==> src/rtl/surf_id_pkg.sv <==
// Shared constants and state encoding for the SURF identification reader.
package surf_id_pkg;

   localparam logic [31:0] ID_DEVICE_ADR  = 32'h0000_0000;
   localparam logic [31:0] ID_VERSION_ADR = 32'h0000_0004;
   localparam logic [31:0] ID_DNA_ADR     = 32'h0000_0008;
   localparam logic [31:0] DNA_LOAD_WORD  = 32'h8000_0000;
   localparam int          DNA_BITS_DEF   = 96;

   typedef enum logic [2:0] {
      IDLE,
      ISSUE,
      GAP,
      DONE,
      ERROR
   } state_t;

endpackage

==> src/rtl/surf_id_reader.sv <==
// Wishbone initiator that fetches DEVICE, VERSION and the device DNA after
// reset or on request, and holds them as static registered outputs.
module surf_id_reader
   import surf_id_pkg::*;
#(
   parameter int WB_ADR_BITS = 11,
   parameter int DNA_BITS    = DNA_BITS_DEF,
   parameter int TIMEOUT     = 255,
   parameter int GAP_CYCLES  = 2,
   parameter int AUTO_START  = 1
) (
   input  logic                   wb_clk_i,
   input  logic                   wb_rst_n_i,
   input  logic                   start_i,
   output logic                   busy_o,
   output logic                   done_o,
   output logic                   err_o,
   output logic [31:0]            device_o,
   output logic [31:0]            version_o,
   output logic [DNA_BITS-1:0]    dna_o,
   output logic                   wb_cyc_o,
   output logic                   wb_stb_o,
   output logic                   wb_we_o,
   output logic [WB_ADR_BITS-1:0] wb_adr_o,
   output logic [31:0]            wb_dat_o,
   output logic [3:0]             wb_sel_o,
   input  logic                   wb_ack_i,
   input  logic                   wb_err_i,
   input  logic                   wb_rty_i,
   input  logic [31:0]            wb_dat_i
);

   localparam logic [6:0] LAST_STEP = 7'(DNA_BITS + 3);
   localparam logic [7:0] TO_LAST   = 8'(TIMEOUT - 1);
   localparam logic [7:0] GAP_LAST  = 8'(GAP_CYCLES - 1);

   state_t                   state_q, state_d;
   logic [6:0]               step_q, step_d;
   logic [7:0]               cnt_q, cnt_d;
   logic                     auto_q, req_q;
   logic                     cyc_q, cyc_d;
   logic                     we_q, we_d;
   logic [WB_ADR_BITS-1:0]   adr_q, adr_d;
   logic [31:0]              dat_q, dat_d;
   logic [3:0]               sel_q, sel_d;
   logic                     busy_q, busy_d;
   logic                     done_q, done_d;
   logic                     err_q, err_d;
   logic [31:0]              device_q, device_d;
   logic [31:0]              version_q, version_d;
   logic [DNA_BITS-1:0]      dna_q, dna_d;
   logic [6:0]               dna_idx;
   logic                     launch, fresh, abort;

   assign dna_idx = step_q - 7'd3;

   always_comb begin
      state_d   = state_q;
      step_d    = step_q;
      cnt_d     = cnt_q;
      cyc_d     = cyc_q;
      we_d      = we_q;
      adr_d     = adr_q;
      dat_d     = dat_q;
      sel_d     = sel_q;
      busy_d    = busy_q;
      done_d    = done_q;
      err_d     = err_q;
      device_d  = device_q;
      version_d = version_q;
      dna_d     = dna_q;
      launch    = 1'b0;
      fresh     = 1'b0;
      abort     = 1'b0;

      case (state_q)
         IDLE: fresh = req_q;
         ISSUE: begin
            // err outranks rty outranks ack; data is only taken on a clean ack
            if (wb_err_i || wb_rty_i) begin
               abort = 1'b1;
            end else if (wb_ack_i) begin
               if (step_q == 7'd0) begin
                  device_d = wb_dat_i;
               end else if (step_q == 7'd1) begin
                  version_d = wb_dat_i;
               end else if (step_q >= 7'd3) begin
                  dna_d[dna_idx] = wb_dat_i[0];
               end
               step_d  = step_q + 7'd1;
               cnt_d   = 8'd0;
               cyc_d   = 1'b0;
               state_d = GAP;
            end else if (cnt_q == TO_LAST) begin
               abort = 1'b1;
            end else begin
               cnt_d = cnt_q + 8'd1;
            end
         end
         GAP: begin
            if (step_q == LAST_STEP) begin
               state_d = DONE;
               busy_d  = 1'b0;
               done_d  = 1'b1;
            end else if (cnt_q == GAP_LAST) begin
               launch = 1'b1;
            end else begin
               cnt_d = cnt_q + 8'd1;
            end
         end
         DONE, ERROR: fresh = req_q;
         default: state_d = IDLE;
      endcase

      if (abort) begin
         state_d = ERROR;
         cyc_d   = 1'b0;
         busy_d  = 1'b0;
         err_d   = 1'b1;
         cnt_d   = 8'd0;
      end

      if (fresh) begin
         step_d = 7'd0;
         done_d = 1'b0;
         err_d  = 1'b0;
         launch = 1'b1;
      end

      // bus fields are registered at launch and held for the whole transaction
      if (launch) begin
         state_d = ISSUE;
         cnt_d   = 8'd0;
         cyc_d   = 1'b1;
         busy_d  = 1'b1;
         we_d    = 1'b0;
         sel_d   = 4'b1111;
         dat_d   = 32'd0;
         if (step_d == 7'd0) begin
            adr_d = ID_DEVICE_ADR[WB_ADR_BITS-1:0];
         end else if (step_d == 7'd1) begin
            adr_d = ID_VERSION_ADR[WB_ADR_BITS-1:0];
         end else if (step_d == 7'd2) begin
            adr_d = ID_DNA_ADR[WB_ADR_BITS-1:0];
            we_d  = 1'b1;
            sel_d = 4'b1000;
            dat_d = DNA_LOAD_WORD;
         end else begin
            adr_d = ID_DNA_ADR[WB_ADR_BITS-1:0];
         end
      end
   end

   // start requests (and the post-reset auto request) pass through req_q so
   // the bus comes up one edge after the request is sampled
   always_ff @(posedge wb_clk_i or negedge wb_rst_n_i) begin
      if (!wb_rst_n_i) begin
         state_q   <= IDLE;
         step_q    <= 7'd0;
         cnt_q     <= 8'd0;
         auto_q    <= (AUTO_START != 0);
         req_q     <= 1'b0;
         cyc_q     <= 1'b0;
         we_q      <= 1'b0;
         adr_q     <= '0;
         dat_q     <= 32'd0;
         sel_q     <= 4'd0;
         busy_q    <= 1'b0;
         done_q    <= 1'b0;
         err_q     <= 1'b0;
         device_q  <= 32'd0;
         version_q <= 32'd0;
         dna_q     <= '0;
      end else begin
         state_q   <= state_d;
         step_q    <= step_d;
         cnt_q     <= cnt_d;
         auto_q    <= 1'b0;
         req_q     <= start_i | auto_q;
         cyc_q     <= cyc_d;
         we_q      <= we_d;
         adr_q     <= adr_d;
         dat_q     <= dat_d;
         sel_q     <= sel_d;
         busy_q    <= busy_d;
         done_q    <= done_d;
         err_q     <= err_d;
         device_q  <= device_d;
         version_q <= version_d;
         dna_q     <= dna_d;
      end
   end

   assign busy_o    = busy_q;
   assign done_o    = done_q;
   assign err_o     = err_q;
   assign device_o  = device_q;
   assign version_o = version_q;
   assign dna_o     = dna_q;
   assign wb_cyc_o  = cyc_q;
   assign wb_stb_o  = cyc_q;
   assign wb_we_o   = we_q;
   assign wb_adr_o  = adr_q;
   assign wb_dat_o  = dat_q;
   assign wb_sel_o  = sel_q;

endmodule

==> config.mk <==
export PLATFORM = ihp-sg13g2
export DESIGN_NAME = surf_id_reader
export DESIGN_NICKNAME = d
export VERILOG_FILES = /design/src/rtl/surf_id_pkg.sv /design/src/rtl/surf_id_reader.sv
export SDC_FILE = /design/constraint.sdc
export NUM_CORES = 1
export LEC_CHECK = 0
export BUFFER_PORTS_ARGS = -buffer_cell sg13g2_buf_4
export CAP_MARGIN = 25
export CORE_MARGIN = 22
export CORE_UTILIZATION = 53
export DETAILED_ROUTE_END_ITERATION = 8
export GPL_ROUTABILITY_DRIVEN = 0
export PLACE_DENSITY_LB_ADDON = 0.15
export SLEW_MARGIN = 20
export SYNTH_ARGS = -nofsm -noshare
export SYNTH_HDL_FRONTEND = slang
export SYNTH_SLANG_ARGS = --single-unit
==> constraint.sdc <==
create_clock -name wb_clk_i -period 1.6 [get_ports wb_clk_i]
set_input_delay 0.16 -clock wb_clk_i [delete_from_list [all_inputs] [get_ports wb_clk_i]]
set_output_delay 0.16 -clock wb_clk_i [all_outputs]
set_load 0.01 [all_outputs]
==> ihp-sg13g2_excerpts/config.mk <==
# From ihp-sg13g2/config.mk (excerpt)
# The design's config.mk overrides what is set with ?=.
export DONT_USE_CELLS += \
sg13g2_lgcp_1 \
sg13g2_sighold \
sg13g2_slgcp_1 \
sg13g2_dfrbp_2
export IO_PLACER_V ?= Metal2
export IO_PLACER_H ?= Metal3
export CORE_MARGIN ?= 17.5
export PLACE_DENSITY ?= 0.65
export MIN_ROUTING_LAYER    ?= Metal2
export MAX_ROUTING_LAYER    ?= Metal5
==> ihp-sg13g2_excerpts/tech.lef <==
# From ihp-sg13g2/lef/sg13g2_tech.lef (excerpt)
LAYER Metal1
  TYPE ROUTING ;
  DIRECTION HORIZONTAL ;
  PITCH 0.42 ;
  WIDTH 0.16 ;
END Metal1
LAYER Metal2
  TYPE ROUTING ;
  DIRECTION VERTICAL ;
  PITCH 0.48 ;
  WIDTH 0.20 ;
END Metal2
LAYER Metal3
  TYPE ROUTING ;
  DIRECTION HORIZONTAL ;
  PITCH 0.42 ;
  WIDTH 0.20 ;
END Metal3
LAYER Metal4
  TYPE ROUTING ;
  DIRECTION VERTICAL ;
  PITCH 0.48 ;
  WIDTH 0.20 ;
END Metal4
LAYER Metal5
  TYPE ROUTING ;
  DIRECTION HORIZONTAL ;
  PITCH 0.42 ;
  WIDTH 0.20 ;
END Metal5
# From ihp-sg13g2/lef/sg13g2_stdcell.lef (excerpt)
SITE CoreSite
  CLASS CORE ;
  SIZE 0.48 BY 3.78 ;
END CoreSite
==> ihp-sg13g2_excerpts/setRC.tcl <==
# From ihp-sg13g2/setRC.tcl (excerpt)
# Resistance in kohm and capacitance in pF, per um of wire. Final timing uses extracted values instead.
set_layer_rc -layer Metal2 -resistance 2.53519E-03 -capacitance 1.69121E-04
set_layer_rc -layer Metal3 -resistance 1.54329E-03 -capacitance 1.82832E-04
set_layer_rc -layer Metal4 -resistance 6.31424E-04 -capacitance 1.66454E-04
set_layer_rc -layer Metal5 -resistance 6.84051E-04 -capacitance 8.57431E-05
set_wire_rc -signal -resistance 2.07259E-03 -capacitance 1.73072E-04
set_wire_rc -clock -resistance 2.48603E-03 -capacitance 1.44812E-04
==> ihp-sg13g2_excerpts/cells.lib <==
/* An excerpt, not the whole library; the values are those that the flow read. Cells: for some kinds
   of gate, the type with the most instances after synthesis of the first run. Some cells of the
   worst setup path after synthesis of the first run are included. Some of that path's arcs have
   their delay table, with only the index points near the path's slews and loads. Where several
   tables fit an arc's edges, the slowest sets its delay; tables that set no delay on this path are
   left out. The other tables are samples, cut to their first index points. Other cells, attributes
   and tables are omitted. */
/* ihp-sg13g2/lib/sg13g2_stdcell_typ_1p20V_25C.lib */
library (sg13g2_stdcell_typ_1p20V_25C) {
  delay_model : table_lookup;
  capacitive_load_unit (1,pf);
  leakage_power_unit : "1pW";
  time_unit : "1ns";
  voltage_unit : "1V";
  nom_temperature : 25;
  nom_voltage : 1.2;
  operating_conditions (sg13g2_stdcell_typ_1p20V_25C) {
    process : 1;
    temperature : 25;
    voltage : 1.2;
  }
  power_lut_template (POWER_7x7ds1) {
    variable_1 : input_transition_time;
    variable_2 : total_output_net_capacitance;
  }
  lu_table_template (TIMING_DELAY_7x7ds1) {
    variable_1 : input_net_transition;
    variable_2 : total_output_net_capacitance;
  }
  power_lut_template (passive_POWER_7x1ds1) {
    variable_1 : input_transition_time;
  }
  cell (sg13g2_and3_1) {
    area : 12.7008;
    pin (X) {
      direction : "output";
      function : "(A*B*C)";
      timing () {
        related_pin : "C";
        timing_sense : positive_unate;
        timing_type : combinational;
        cell_rise (TIMING_DELAY_7x7ds1) {
          index_1 ("0.0186, 0.0966");
          index_2 ("0.001, 0.0234");
          values ( \
            "0.102966, 0.178324", \
            "0.132, 0.208011" \
          );
        }
      }
    }
    pin (A) {
      direction : "input";
      capacitance : 0.00253572;
    }
    pin (B) {
      direction : "input";
      capacitance : 0.00251441;
    }
    pin (C) {
      direction : "input";
      capacitance : 0.00252248;
    }
  }
  cell (sg13g2_buf_8) {
    area : 23.5872;
    pin (X) {
      direction : "output";
      function : "A";
      timing () {
        related_pin : "A";
        timing_sense : positive_unate;
        timing_type : combinational;
        cell_fall (TIMING_DELAY_7x7ds1) {
          index_1 ("0.0186, 0.0966, 0.174");
          index_2 ("0.001, 0.1872");
          values ( \
            "0.0630408, 0.128584", \
            "0.100198, 0.166951", \
            "0.124937, 0.193854" \
          );
        }
      }
    }
    pin (A) {
      direction : "input";
      capacitance : 0.00856578;
    }
  }
  cell (sg13g2_dfrbpq_1) {
    area : 48.9888;
    cell_leakage_power : 510.516;
    pin (Q) {
      direction : "output";
      function : "IQ";
      timing () {
        related_pin : "CLK";
        timing_sense : non_unate;
        timing_type : rising_edge;
        cell_fall (TIMING_DELAY_7x7ds1) {
          index_1 ("0.0186, 0.0966, 0.174");
          index_2 ("0.001, 0.0234");
          values ( \
            "0.154285, 0.209118", \
            "0.191894, 0.246853", \
            "0.217177, 0.272107" \
          );
        }
      }
    }
    pin (CLK) {
      direction : "input";
      capacitance : 0.00276968;
      internal_power () {
        rise_power (passive_POWER_7x1ds1) {
          index_1 ("0.0186, 0.0966, 0.174");
          values ( \
            "0.0110468, 0.0106605, 0.0106869" \
          );
        }
      }
    }
    pin (D) {
      direction : "input";
      capacitance : 0.00141962;
    }
    pin (RESET_B) {
      direction : "input";
      capacitance : 0.00508666;
    }
    ff (IQ,IQN) {
      clear : "RESET_B'";
      clocked_on : "CLK";
      next_state : "D";
    }
  }
  cell (sg13g2_mux2_1) {
    area : 18.144;
    cell_leakage_power : 246.339;
    pin (X) {
      direction : "output";
      function : "(!S*A0)+(S*A1)";
      timing () {
        related_pin : "S";
        timing_sense : negative_unate;
        timing_type : combinational;
        when : "(A0 * !A1)";
        cell_fall (TIMING_DELAY_7x7ds1) {
          index_1 ("0.0186, 0.0966, 0.174");
          index_2 ("0.001, 0.0234, 0.039");
          values ( \
            "0.138607, 0.204684, 0.240811", \
            "0.171992, 0.237997, 0.274246", \
            "0.193266, 0.259153, 0.295551" \
          );
        }
      }
      internal_power () {
        related_pin : "S";
        rise_power (POWER_7x7ds1) {
          index_1 ("0.0186, 0.0966, 0.174");
          index_2 ("0.001, 0.0234, 0.039");
          values ( \
            "0.00907677, 0.00945737, 0.00948487", \
            "0.00898543, 0.00934673, 0.00940513", \
            "0.00895423, 0.00924473, 0.00930633" \
          );
        }
      }
    }
    pin (A0) {
      direction : "input";
      capacitance : 0.00278055;
    }
    pin (A1) {
      direction : "input";
      capacitance : 0.00288461;
    }
    pin (S) {
      direction : "input";
      capacitance : 0.00505031;
    }
  }
  cell (sg13g2_nand4_1) {
    area : 10.8864;
    pin (Y) {
      direction : "output";
      function : "!(A*B*C*D)";
      timing () {
        related_pin : "D";
        timing_sense : negative_unate;
        timing_type : combinational;
        cell_fall (TIMING_DELAY_7x7ds1) {
          index_1 ("0.0186, 0.0966, 0.174");
          index_2 ("0.001, 0.0234");
          values ( \
            "0.0829563, 0.26089", \
            "0.108794, 0.289985", \
            "0.1265, 0.313436" \
          );
        }
      }
    }
    pin (A) {
      direction : "input";
      capacitance : 0.00287103;
    }
    pin (B) {
      direction : "input";
      capacitance : 0.00301034;
    }
    pin (C) {
      direction : "input";
      capacitance : 0.00302907;
    }
    pin (D) {
      direction : "input";
      capacitance : 0.00299934;
    }
  }
  cell (sg13g2_nor2_1) {
    area : 7.2576;
    cell_leakage_power : 82.9235;
    pin (Y) {
      direction : "output";
      function : "!(A+B)";
    }
    pin (A) {
      direction : "input";
      capacitance : 0.00304068;
    }
    pin (B) {
      direction : "input";
      capacitance : 0.00291906;
    }
  }
  cell (sg13g2_nor3_2) {
    area : 16.3296;
    pin (Y) {
      direction : "output";
      function : "!(A+B+C)";
      timing () {
        related_pin : "C";
        timing_sense : negative_unate;
        timing_type : combinational;
        cell_rise (TIMING_DELAY_7x7ds1) {
          index_1 ("0.0966, 0.174, 0.3294");
          index_2 ("0.001, 0.0468");
          values ( \
            "0.0695274, 0.282839", \
            "0.0837911, 0.313448", \
            "0.103388, 0.372808" \
          );
        }
      }
    }
    pin (A) {
      direction : "input";
      capacitance : 0.00575969;
    }
    pin (B) {
      direction : "input";
      capacitance : 0.0057518;
    }
    pin (C) {
      direction : "input";
      capacitance : 0.00557185;
    }
  }
}
== After elaboration in Yosys (flattened, before gate mapping) ==
Cells that the tools add are included.

* Add/sub/neg operators: 3
* Order comparisons: 3
* Equality and inequality tests: 18
* Multiplexer cells: 55
* Bitwise logic cells: 4
* Reductions and logical operators: 22

{| class="wikitable"
|+ Operator list
! operator !! count
|-
| $bwmux 96 || 1
|-
| $mux 32 || 3
|-
| $mux 8 || 7
|-
| $mux 7 || 4
|-
| $mux 1 || 27
|-
| $mux 3 || 8
|-
| $ne 4x4->1 const B || 5
|-
| $pmux 8 s2 || 1
|-
| $eq 7x1->1 const B || 2
|-
| $logic_not 7->1 || 2
|-
| $reduce_bool 3->1 || 4
|-
| $reduce_and 5->1 || 2
|-
| $pmux 3 s3 || 1
|-
| $add 8x1->8 const B || 1
|-
| $eq 8x1->1 const B || 1
|-
| $eq 8x8->1 const B || 1
|-
| $lt 7x8->1 const B || 1
|-
| $mux 4 || 2
|-
| $reduce_and 4->1 || 2
|-
| $add 7x1->7 const B || 1
|-
| $demux 1 s7 || 1
|-
| $eq 7x2->1 const B || 1
|-
| $eq 7x7->1 const B || 1
|-
| $ge 7x1->1 const B || 1
|-
| other kinds (19) || 25
|}

* Bits in registers: 232
* Input port bits: 38
* Output and inout port bits: 213
* Word-level logic and storage cells: 121

== Longest topological paths before layout ==
Gate-level depths: netlist of the first run.

* Depth after elaboration: 9
* Depth in mapped cells: 10
* Depth with buffers taken out: 6

== Worst setup path before layout of the first run ==
OpenSTA, ideal clock, no wires.

* Path type: flip-flop to flip-flop
* From: register state_q[2]
* To: register dna_q[60], in the netlist dna_o[60]
* Setup time: 122 ps
* Data arrival time: 1250 ps
* Data required time: 1478 ps
* Setup slack: 227 ps
* Cell stages (with the launch flop): 10
* Path buffers: 3
* Period minus slack after synthesis: 1373 ps
* Cells stage by stage: dfrbpq_1 > buf_8 > nand2b_2 > nor4_2 > buf_8 > and3_1 > buf_4 > nand4_1 > nor3_2 > mux2_1

* Word-level cells in the longest chain between the ends: 2

{| class="wikitable"
|+ Ends and longest elaborated chain
! item !! line !! RTL
|-
| from (decl) || surf_id_reader.sv:37 || <nowiki>state_t state_q, state_d;</nowiki>
|-
| from (signal assigned) || surf_id_reader.sv:175 || <nowiki>state_q <= state_d;</nowiki>
|-
| $eq 3x1->1 || surf_id_reader.sv:76 || <nowiki>case (state_q)</nowiki>
|-
| $reduce_and 6->1 (no source line) || n/a ||
|-
| to (signal assigned) || surf_id_reader.sv:190 || <nowiki>dna_q <= dna_d;</nowiki>
|-
| to (decl) || surf_id_reader.sv:51 || <nowiki>logic [DNA_BITS-1:0] dna_q, dna_d;</nowiki>
|}

No other way between the ends.
A chain may end at the register's enable or synchronous reset.

== Worst setup path in the final report of the first run ==
* From: register state_q[2]
* To: register device_q[29], in the netlist device_o[29]

* Word-level cells in the longest chain between the ends: 2

{| class="wikitable"
|+ Ends and longest elaborated chain
! item !! line !! RTL
|-
| $eq 3x1->1 || surf_id_reader.sv:76 ||
|-
| $reduce_and 4->1 (no source line) || n/a ||
|-
| to (signal assigned) || surf_id_reader.sv:188 || <nowiki>device_q <= device_d;</nowiki>
|-
| to (decl) || surf_id_reader.sv:49 || <nowiki>logic [31:0] device_q, device_d;</nowiki>
|}

No other way between the ends.

== Use of the excerpt's cells after synthesis of the first run ==
{| class="wikitable"
|+ Instances and area
! cell !! count !! area of all instances (µm²)
|-
| dfrbpq_1 || 189 || 9258.9
|-
| mux2_1 || 161 || 2921.2
|-
| nor2_1 || 95 || 689.5
|-
| buf_8 || 14 || 330.2
|-
| nand4_1 || 8 || 87.1
|-
| nor3_2 || 2 || 32.7
|-
| and3_1 || 2 || 25.4
|-
| other types (32) || 244 || 2307.8
|-
| total || 715 || 15652.7
|}

== Worst setup path after synthesis of the first run, arc by arc ==
OpenSTA, ideal clock, no wires.

* Path type: flip-flop to flip-flop
* Clock arrival at the launching flip-flop: 0.0000 ns

{| class="wikitable"
|+ Arcs
! cell !! pins !! transitions !! input transition (ns) !! fanout !! load (pF) !! arc delay (ns)
|-
| dfrbpq_1 || CLK->Q || rise->fall || 0.0000 || 1 || 0.0084 || 0.1635
|-
| buf_8 || A->X || fall->fall || 0.0358 || 7 || 0.0188 || 0.0775
|-
| nand2b_2 || A_N->Y || fall->fall || 0.0232 || 2 || 0.0085 || 0.1035
|-
| nor4_2 || C->Y || fall->rise || 0.0413 || 1 || 0.0087 || 0.1448
|-
| buf_8 || A->X || rise->rise || 0.1364 || 10 || 0.0334 || 0.1194
|-
| and3_1 || C->X || rise->rise || 0.0352 || 1 || 0.0039 || 0.1188
|-
| buf_4 || A->X || rise->rise || 0.0356 || 4 || 0.0142 || 0.0908
|-
| nand4_1 || D->Y || rise->fall || 0.0324 || 2 || 0.0104 || 0.1629
|-
| nor3_2 || C->Y || fall->rise || 0.1505 || 1 || 0.0051 || 0.0996
|-
| mux2_1 || S->X || rise->fall || 0.0884 || 1 || 0.0014 || 0.1698
|}

* Data arrival time: 1.2504 ns
* Data required time: 1.4777 ns
* Setup slack: 0.2273 ns

==> results of run 1 <==
per-layer routing:
layer | track usage (%) | vias to the layer above | part of all wire, %
Metal1 | - | 3178 | -
Metal2 | 24.0 | 2943 | 51
Metal3 | 17.3 | 68 | 48
Metal4 | 0 | 0 | 1.0
Metal5 | 0 | - | 0
flip-flops by register name, indices dropped and copies added (netlist names):
register and count:
wb_cyc_o 1, dna_o 96, wb_adr_o 2, wb_sel_o 2, state_q 3, req_q 1
auto_q 1, err_o 1, cnt_q 8, done_o 1, wb_dat_o 1, version_o 32
device_o 32, step_q 7, busy_o 1
report_power, final:
| part | switching, µW | total (µW) | internal [µW] |
|---|---|---|---|
| clock | 1440 | 4410 | 2970 |
| combinational | 1040 | 2350 | 1310 |
| sequential | 361 | 7880 | 7520 |
| total | 2840 | 14600 | 11800 |
stage by stage:
| step | std cells | utilization (%) | hold slack (ps) |
|---|---|---|---|
| 5_1_grt | 1056 | 71.6 | 86.4 |
| 4_1_cts | 1056 | 71.6 | 71.8 |
| 3_3_place_gp | 971 | 64.5 | 243 |
| 6_report | 1056 | 71.6 | 92.8 |
| 3_5_place_dp | 971 | 64.5 | 247 |
| 2_1_floorplan | 754 | - | 235 |
area by class of cell:
class	count	area [µm²]	area share, %
Clock buffer	49	1500	7.21
Clock inverter	3	16.3	0.0783
Inverter	8	43.5	0.209
Multi-Input combinational cell	419	5320	25.5
Sequential cell	189	9260	44.4
Tie cell	41	298	1.43
Timing Repair Buffer	347	4410	21.2
cells in the final DEF (no fill, tap or decap), types with 16 or more instances in the layout:
master,count
buf_1,82
buf_16,16
buf_2,18
buf_4,213
buf_8,34
dfrbpq_1,189
dlygate4sd3_1,33
mux2_1,161
nand2_1,16
nand2b_1,22
nand3_1,16
nor2_1,95
tielo,40
how the worst min path moves through the flow:
stage / start / end / slack, ps / depth (start not counted)
after floorplan: auto_q$_DFF_PN1_ / req_q$_DFF_PN0_ / 240 / 1
after global placement: auto_q$_DFF_PN1_ / req_q$_DFF_PN0_ / 240 / 1
after detailed placement: auto_q$_DFF_PN1_ / req_q$_DFF_PN0_ / 250 / 1
after CTS: wb_ack_i / cnt_q[1]$_DFFE_PN0P_ / 70 / 4
after global routing: wb_rst_n_i / step_q[2]$_DFF_PN0_ / 90 / 2
final: wb_ack_i / cnt_q[1]$_DFFE_PN0P_ / 90 / 4
what timing repair did:
item	CTS	global route
endpoints found under the hold margin	63	0
hold buffers	33	0
setup buffers	0	0
endpoints found under the setup margin	0	0
worst max-delay path, cell delays in order, from the launching register on:
cell,delay (ps)
dfrbpq_1,180
nand2b_2,120
nor4_2,270
buf_2,190
nand3_1,100
buf_4,130
buf_1,200
mux2_1,190
kinds of logic after synthesis:
logic type                count (synthesis)
xor gates and xnor gates                 12
buffers and inverters                   105
and+or+nand+nor                         221
AOI/OAI and AO/OA                        24
DFF                                     189
muxes                                   162
other                                     2
synth_stat cells:
cell type	number	area, µm²
dfrbpq_1	189	9260
mux2_1	161	2920
nor2_1	95	689
buf_1	66	479
nand2b_1	22	200
nand2_1	16	116
nand3_1	16	145
buf_8	14	330
nor2_2	13	142
a21oi_1	9	81.6
buf_4	9	131
xor2_1	9	131
buf_2	8	72.6
inv_1	8	43.5
nand2_2	8	87.1
nand4_1	8	87.1
o21ai_1	8	72.6
or2_1	7	63.5
nor4_1	6	65.3
and2_1	5	45.4
nor2b_1	5	45.4
a22oi_1	3	32.5
and4_1	3	43.5
or3_1	3	38.1
xnor2_1	3	43.5
a221oi_1	2	29.0
and3_1	2	25.4
nand2b_2	2	29.0
nand3b_1	2	25.4
nor3_1	2	18.1
nor3_2	2	32.7
nor4_2	2	43.5
a21o_1	1	12.7
a21oi_2	1	14.5
mux2_2	1	20.0
nor2b_2	1	12.7
or2_2	1	10.9
tiehi	1	7.26
tielo	1	7.26
==> out/qor.csv, run 1 <==
stage,metric,value,unit
clocking,cts_buffer_depth,3,
power_and_ir_drop,ir_drop,9.87,mV
critical_path,r2r_start,state_q[2]$_DFFE_PN0P_,
floorplanning,rows,45,
drt,wire_per_inst,33.7,µm
clocking,htreeDepth,5,
drt,dr.pass1.iters,4,
critical_path,cp-start-kind,flop,
drt,drt-initial-drc-count,188,
sta,finalHoldViolCount,0,
synthesis,synth_xor_area_share,1.11,%
drt,drt-total-wl,35.6,mm
global_routing,track_usage,10.1,%
power_and_ir_drop,p_leak,0.718,µW
layout,drive_above_1_share,29.5,%
global_routing,grt_remaining_overflow,0,
drt,drc,0,
clocking,insertion_delay,380,ps
drt,wl_metal3,17.0,mm
floorplanning,io_pins,251,
job,cap_violations,0,
critical_path,path_class,reg -> reg,
place,port_buffers,210,
synthesis,synthSimpleGateAreaFrac,12.6,%
min_path,hold_path.class,in -> reg,
synthesis,muxShareOfSynthArea,18.8,%
sta,fin_setup_tns,0,ps
floorplanning,fp.dieW,216,µm
layout,fillers,1177,
synthesis,syn_avg_cell_area,21.9,µm²
sta,skew,17.0,ps
sta,worst_slew_pin_slew,365,ps
drt,postRouteAntennaNets,0,
global_routing,grt_max_degree,17,
floorplanning,dieArea,0.0466,mm²
synthesis,ys_types,39,
synthesis,postSynthCellCount,715,
synthesis,ys_seq_elements,189,
global_routing,grt_pass1_wl,52.6,mm
synthesis,ys_warn_count,1,
floorplanning,coreArea,0.0291,mm²
critical_path,r2r_cells,7,
critical_path,startpoint,state_q[2]$_DFFE_PN0P_,
layout,nets,1093,
layout,final_cell_area,0.0209,mm²
status,status,finished with violations,
critical_path,worstPathArrival,1750,ps
clocking,cts.sinks,189,
critical_path,cp_max_fo,8,
drt,routed-wl-metal4,360,µm
sta,rsz0062_at_grt,false,
clocking,cts-buffers-inserted,49,
clocking,cts_resized,0,
place,place_worst_setup_slack,44.7,ps
critical_path,rrSetupSlack,110,ps
place,dp_hpwl,27.2,mm
layout,area_delta_synth_final,33.2,%
sta,setup_ws,105,ps
clocking,clk_pin_slew_worst_paths,30,ps
sta,maxSlewViolCount,0,
floorplanning,initial_utilization,53.7,%
critical_path,endpoint_kind,flop,
synthesis,synth_compound_area_share,1.55,%
clocking,clockRootBuffer,buf_8,
drt,wl_metal2,18.2,mm
drt,via_count,6189,
critical_path,r2r-end,device_o[29]$_DFFE_PN0P_,
global_routing,grt_pass1_vias,6764,
sta,fmax,669,MHz
sta,finalSetupViolations,0,
sta,fin_crit,1490,ps
sta,drv_fanout,1,
layout,antenna-diode-count,0,
sta,min_period_over_period,93.4,%
power_and_ir_drop,p_per_area,702,mW/mm²
floorplanning,n_tap_cell,0,
clocking,cts_tree,built,
floorplanning,die_h,216,µm
power_and_ir_drop,finalPower,14600,µW
place,post_dp_cell_area,0.0188,mm²
synthesis,synth_seq_area_share,59.2,%
drt,viasPerCell,5.86,
status,violations,max-fanout violations,
global_routing,grt_antenna_before_repair,0,
critical_path,crit_end,device_o[29]$_DFFE_PN0P_,
synthesis,synth_comb_area_leader,multiplexers,
sta,relSlewSlack,85.4,%
synthesis,synthesis.area,0.0157,mm²
critical_path,required,1850,ps
Power figures use the tool's default switching activity.
==> run 2, diff against run 1 <==
--- a/config.mk
+++ b/config.mk
@@ -9,5 +9,5 @@
 export CAP_MARGIN = 25
 export CORE_MARGIN = 22
-export CORE_UTILIZATION = 53
+export CORE_UTILIZATION = 48
 export DETAILED_ROUTE_END_ITERATION = 8
 export GPL_ROUTABILITY_DRIVEN = 0
==> constraint.sdc (replaced) <==
create_clock -name wb_clk_i -period 1.2 [get_ports wb_clk_i]
set_input_delay 0.24 -clock wb_clk_i [delete_from_list [all_inputs] [get_ports wb_clk_i]]
set_output_delay 0.24 -clock wb_clk_i [all_outputs]
set_load 0.01 [all_outputs]
==> run 2 against run 1 <==
  * The flow finishes with violations (max-fanout violations, negative setup slack)
  * Combinational power up 52%
  * Clock power increased by 34%
  * Via count rose by 5.3%
  * First-iteration DRC count up 51%
  * Core utilization decreased by 1.7 points
  * Sequential share of layout area shrank 3.0 points
  * Critical endpoint is now dna_o[7]$_DFFE_PN0P_
  * Cell count is 5.9% higher
  * Setup slack worse by 220 ps
  * Critical path depth unchanged
==> out/qor.csv, run 2 (synthesis results as in run 1) <==
stage,metric,value,unit,change
global_routing,grt_antenna_before_repair,0,,unchanged
drt,postRouteAntennaNets,0,,unchanged
sta,finalHoldViolCount,0,,unchanged
floorplanning,rows,47,,+4.4%
floorplanning,die_h,225,µm,+4.0%
sta,rsz0062_at_grt,true,,
sta,worst_slew_pin_slew,244,ps,-121 ps
critical_path,crit_chain,nand2b_2 > nor4_2 > nand3b_1 > or2_2 > buf_8 > nor2_2 > mux2_1,,
clocking,hold_buffers,0,,-100%
drt,wl_metal2,19.7,mm,+8.1%
job,cap_violations,0,,unchanged
critical_path,cp-start-kind,flop,,
floorplanning,io_pins,251,,unchanged
global_routing,grt_pass1_vias,7089,,+4.8%
critical_path,path_class,reg -> reg,,
drt,viasPerCell,5.83,,-0.57%
drt,drt-total-wl,37.4,mm,+5.0%
layout,fillers,1383,,+18%
clocking,htreeDepth,5,,unchanged
layout,largest_register_ffs,96,,unchanged
power_and_ir_drop,p_per_area,892,mW/mm²,+27%
clocking,clockRootBuffer,buf_8,,
drt,dr.pass1.iters,4,,unchanged
clocking,insertion_delay,370,ps,about the same
place,dp_hpwl,29.0,mm,+6.4%
clocking,cts-buffers-inserted,49,,unchanged
critical_path,crit_family,simple AND/OR/NAND/NOR gates,,
clocking,cts_buffer_depth,3,,unchanged
drt,drt-initial-drc-count,284,,+51%
place,post_dp_cell_area,0.0199,mm²,+5.8%
clocking,cts_tree,built,,
clocking,cts.sinks,189,,unchanged
global_routing,grt_pass1_wl,55.4,mm,+5.3%
sta,relSlewSlack,90.3,%,+4.8 points
layout,drive_above_1_share,43.5,%,+14 points
sta,finalSetupViolations,172,,+172
critical_path,worstPathArrival,1570,ps,-180 ps
clocking,clk_pin_slew_worst_paths,30,ps,about the same
place,port_buffers,210,,unchanged
critical_path,worstPathBufferInverterCount,1,,-2
layout,final_common_cell,buf_4,,
drt,via_count,6515,,+5.3%
sta,fin_crit,1320,ps,-176 ps
floorplanning,initial_utilization,48.8,%,-4.9 points
drt,routed-wl-metal4,973,µm,+170%
global_routing,grt_remaining_overflow,0,,unchanged
status,violations,"max-fanout violations, negative setup slack",,
sta,setup_ws,-118,ps,-224 ps
critical_path,endpoint_kind,flop,,
min_path,hold_path.class,in -> reg,,
status,status,finished with violations,,
power_and_ir_drop,ir_drop,19.8,mV,+100%
drt,wl_metal3,16.7,mm,-1.8%
sta,maxSlewViolCount,0,,unchanged
sta,min_period_over_period,110,%,+16 points
drt,wire_per_inst,33.4,µm,-0.81%
layout,antenna-diode-count,0,,unchanged
sta,fmax,759,MHz,+13%
layout,area_delta_synth_final,43.1,%,
critical_path,crit_path_top_delay_cell,or2_2,,
floorplanning,n_tap_cell,0,,unchanged
power_and_ir_drop,p_leak,0.822,µW,+15%
sta,drv_fanout,1,,unchanged
critical_path,required,1450,ps,-400 ps
global_routing,track_usage,9.68,%,-0.46 points
sta,fin_setup_tns,-11470,ps,-11470 ps
floorplanning,dieArea,0.0504,mm²,+8.2%
floorplanning,coreArea,0.0321,mm²,+10%
layout,most-common-layout-cells,"buf_4 (221), dfrbpq_1 (182), mux2_1 (161)",,
layout,nets,1154,,+5.6%
drt,drc,0,,unchanged
critical_path,cp_max_fo,6,,-2
floorplanning,fp.dieW,225,µm,+4.0%
sta,worst_hold_slack,23.8,ps,-69.0 ps
layout,final_cell_area,0.0224,mm²,+7.4%
global_routing,grt_max_degree,17,,unchanged
critical_path,slowest_delay,220,ps,-50 ps
sta,skew,5.34,ps,-11.6 ps
==> run 2: worst paths after layout <==
| check | startpoint | end | slack [ps] | cells after the start |
|---|---|---|---|---|
| worst max register to register | state_q[2]$_DFFE_PN0P_ | dna_o[7]$_DFFE_PN0P_ | -120 | 7 |
| max in group asynchronous | wb_rst_n_i | dna_o[35]$_DFFE_PN0P_ | 650 | 4 |
| worst max-delay path | state_q[2]$_DFFE_PN0P_ | dna_o[7]$_DFFE_PN0P_ | -120 | 7 |
| worst min-delay path | start_i | req_q$_DFF_PN0_ | 20 | 2 |
| worst min register to register | auto_q$_DFF_PN1_ | req_q$_DFF_PN0_ | 250 | 1 |
| min in group asynchronous | wb_rst_n_i | dna_o[31]$_DFFE_PN0P_ | 160 | 2 |
==> run 2: layout make-up <==
cell class              instances  area, µm²  area share [%]
clock buffers                  50       1510            6.75
clock inverters                 3       16.3          0.0729
inverters                       8       43.5           0.194
multi-input cells             419       5700            25.4
flip-flops and latches        189       9270            41.4
tie cells                      41        298            1.33
repair buffers                408       5560            24.8
==> run 2: metal layers <==
metal / track usage, % / share of wire, % / up-vias
Metal1: - / - / 3290
Metal2: 23.5 / 53 / 3106
Metal3: 15.7 / 45 / 119
Metal4: 0.452 / 2.6 / 0
Metal5: 0 / 0 / -
==> run 2: where the power goes <==
group / internal (µW) / switching, µW / total [µW]
registers: 10000 / 452 / 10500
clock network: 3970 / 1940 / 5910
logic: 2080 / 1500 / 3580
==> run 2: stage by stage <==
stage | worst slack, ps | utilization, % | power (µW) | instances
after global routing | -209 | 69.8 | 20600 | 1118
after CTS | -92.5 | 68.8 | 19900 | 1109
after floorplan | -153 | - | 11800 | 754
after global placement | -278 | 62.0 | 13600 | 1028
after detailed placement | -296 | 62.0 | 13800 | 1029
final | -118 | 69.8 | 20000 | 1118
==> run 2: repair_timing <==
action / in CTS / in global routing
pin swaps: 27 / 6
setup endpoints to repair: 181 / 183
setup buffers: 31 / 10
resized for setup: 62 / 27
==> run 3, diff against run 2 <==
Settings changed: PLACE_DENSITY from default to 0.74, PLACE_DENSITY_LB_ADDON 0.15 to default.
==> run 3 against run 2 <==
  * The run still ends with max-fanout violations, negative setup slack unresolved
  * Register-to-register slack barely moved
  * Total power fell by 1.5%
  * Sequential power barely moved
  * Sequential share of layout area rose by 0.97 points
  * Cell count fell by 1.3%
  * Fmax fell by 0.94%
  * Wire length fell by 4.2%
  * Sequential cell count did not move
  * Cell area fell by 2.3%
  * Core utilization fell by 1.6 points
  * First-iteration DRC count fell by 9.9%
==> out/qor.csv, run 3 (synthesis results as in run 1) <==
stage,metric,value,unit,change
drt,wire_per_inst,32.5,µm,-2.9%
critical_path,path_class,reg -> reg,,
layout,drive_above_1_share,43.0,%,-0.50 points
drt,viasPerCell,5.64,,-3.2%
sta,relSlewSlack,90.0,%,-0.26 points
status,violations,"max-fanout violations, negative setup slack",,
power_and_ir_drop,p_sw,3780,µW,-2.8%
critical_path,crit_path_top_delay_cell,or2_2,,
sta,maxSlewViolCount,0,,unchanged
global_routing,grt_antenna_before_repair,0,,unchanged
layout,final_common_cell,buf_4,,
critical_path,r2r_cells,8,,+1
power_and_ir_drop,p_int,15900,µW,-1.2%
clocking,clockRootBuffer,buf_8,,
sta,fin_crit,1330,ps,+12.5 ps
sta,fmax,751,MHz,-0.94%
floorplanning,fp.dieW,225,µm,unchanged
place,place_worst_setup_slack,-280,ps,+16.1 ps
floorplanning,rows,47,,unchanged
clocking,hold_buffers,0,,unchanged
power_and_ir_drop,p_leak,0.847,µW,+3.0%
layout,nets,1139,,-1.3%
place,port_buffers,210,,unchanged
floorplanning,initial_utilization,48.8,%,unchanged
floorplanning,coreArea,0.0321,mm²,unchanged
layout,antenna-diode-count,0,,unchanged
critical_path,crit_cells,8,,+1
clocking,cts_buffer_depth,3,,unchanged
clocking,cts-buffers-inserted,49,,unchanged
drt,drc,0,,unchanged
layout,fin_cells,1103,,-1.3%
sta,finalSetupViolations,101,,-41%
job,cap_violations,0,,unchanged
power_and_ir_drop,swShare,19.2,%,-0.27 points
min_path,hold_path.class,in -> reg,,
global_routing,grt_max_degree,17,,unchanged
critical_path,cp-start-kind,flop,,
clocking,clk_pin_slew_worst_paths,30,ps,about the same
global_routing,track_usage,9.23,%,-0.45 points
drt,via_count,6220,,-4.5%
place,dp_cells,1026,,-0.29%
layout,most-common-layout-cells,"buf_4 (228), dfrbpq_1 (184), mux2_1 (161)",,
drt,postRouteAntennaNets,0,,unchanged
floorplanning,io_pins,251,,unchanged
critical_path,worstPathBufferInverterCount,2,,+1
sta,worst_slew_pin_slew,251,ps,+6.51 ps
layout,largest_register_ffs,96,,unchanged
sta,rsz0062_at_grt,true,,
power_and_ir_drop,p_clk_share,30.0,%,+0.4 points
critical_path,worstPathArrival,1590,ps,+20 ps
critical_path,endpoint_kind,flop,,
global_routing,grt_pass1_wl,52.5,mm,-5.3%
sta,setup_ws,-131,ps,-12.5 ps
drt,drt-initial-drc-count,256,,-9.9%
drt,drt-total-wl,35.8,mm,-4.2%
critical_path,cp_max_fo,6,,unchanged
floorplanning,dieArea,0.0504,mm²,unchanged
clocking,cts_tree,built,,
layout,area_delta_synth_final,39.7,%,
critical_path,required,1460,ps,about the same
clocking,htreeDepth,5,,unchanged
global_routing,grt_pass1_vias,6717,,-5.2%
clocking,cts.sinks,189,,unchanged
power_and_ir_drop,p_comb_share,16.9,%,-1.0 points
floorplanning,n_tap_cell,0,,unchanged
critical_path,crit_chain,nand2b_2 > nor4_2 > buf_2 > nand3b_1 > or2_2 > buf_4 > nor2_2 > mux2_1,,
sta,drv_fanout,1,,unchanged
sta,min_period_over_period,111,%,+1.0 points
power_and_ir_drop,ir_drop,18.2,mV,-8.1%
sta,skew,13.6,ps,+8.29 ps
global_routing,grt_remaining_overflow,0,,unchanged
place,dp_hpwl,27.7,mm,-4.3%
layout,fillers,1387,,+0.29%
clocking,insertion_delay,380,ps,about the same
drt,dr.pass1.iters,4,,unchanged
sta,worst_hold_slack,27.5,ps,+3.76 ps
critical_path,slowest_delay,210,ps,about the same
sta,finalHoldViolCount,0,,unchanged
floorplanning,die_h,225,µm,unchanged
status,status,finished with violations,,
power_and_ir_drop,p_per_area,900,mW/mm²,+0.87%
power_and_ir_drop,seq_power_share,53.1,%,+0.6 points
min_path,hold_depth,2,,unchanged
critical_path,crit_family,simple AND/OR/NAND/NOR gates,,
run 3: changes by cell type in the layout (fill, tap and decap cells not counted), moves of 2 or more:
cell | before | now
nor2_2 | 96 | 91
buf_4 | 221 | 228
buf_8 | 64 | 62
nor2_1 | 12 | 17
dfrbpq_2 | 7 | 5
buf_1 | 110 | 101
dfrbpq_1 | 182 | 184
a21oi_2 | 1 | 4
a21oi_1 | 9 | 6
buf_16 | 27 | 16
run 3: final timing paths:
check	to	slack [ps]	start
min	req_q$_DFF_PN0_	30	start_i
max reg2reg	dna_o[14]$_DFFE_PN0P_	-130	state_q[2]$_DFFE_PN0P_
max in group asynchronous	dna_o[37]$_DFFE_PN0P_	570	wb_rst_n_i
min reg2reg	req_q$_DFF_PN0_	250	auto_q$_DFF_PN1_
max	dna_o[14]$_DFFE_PN0P_	-130	state_q[2]$_DFFE_PN0P_
min in group asynchronous	dna_o[92]$_DFFE_PN0P_	240	wb_rst_n_i
run 3: per-stage QoR:
stage / TNS [ps] / power, µW / utilization [%] / area [µm²]
final: -6020 / 19700 / 68.2 / 21900
after global routing: -16770 / 20300 / 68.2 / 21900
after CTS: -4010 / 19600 / 67.4 / 21600
after detailed placement: -27800 / 13700 / 61.8 / 19800
after global placement: -27620 / 13700 / 61.7 / 19800
after floorplan: -10100 / 11800 / - / 16300
run 3: power by group through the flow:
stage	combinational [µW]	clock [µW]	sequential, µW
final	3330	5900	10400
after detailed placement	3190	0	10500
after global placement	3150	0	10500
after global routing	3560	6210	10500
after floorplan	1250	0	10600
after CTS	3240	5940	10500
run 3: worst reg2reg max path, stage by stage, from the launching register on:
cell	delay [ps]
dfrbpq_1	170
nand2b_2	110
nor4_2	100
buf_2	140
nand3b_1	150
or2_2	210
buf_4	110
nor2_2	50
mux2_1	170
run 3: repair_timing:
item / CTS / global route
pin swaps: 40 / 23
setup buffers: 12 / 16
resized for setup: 30 / 36
endpoints found under the setup margin: 145 / 181
run 3: layer usage:
layer	routed length (µm)	global-route usage, %	vias up
Metal5	0	0	-
Metal4	498	0.0348	0
Metal3	16100	15.0	71
Metal2	19200	22.8	2890
Metal1	-	-	3259
run 3: final cells by class:
class / count / area, µm² / share of cell area, %
clock buffers: 50 / 1510 / 6.91
clock inverters: 3 / 16.3 / 0.0747
inverters: 8 / 43.5 / 0.199
multi-input cells: 419 / 5690 / 26.0
flip-flops and latches: 189 / 9270 / 42.4
tie cells: 41 / 298 / 1.36
repair buffers: 393 / 5050 / 23.1
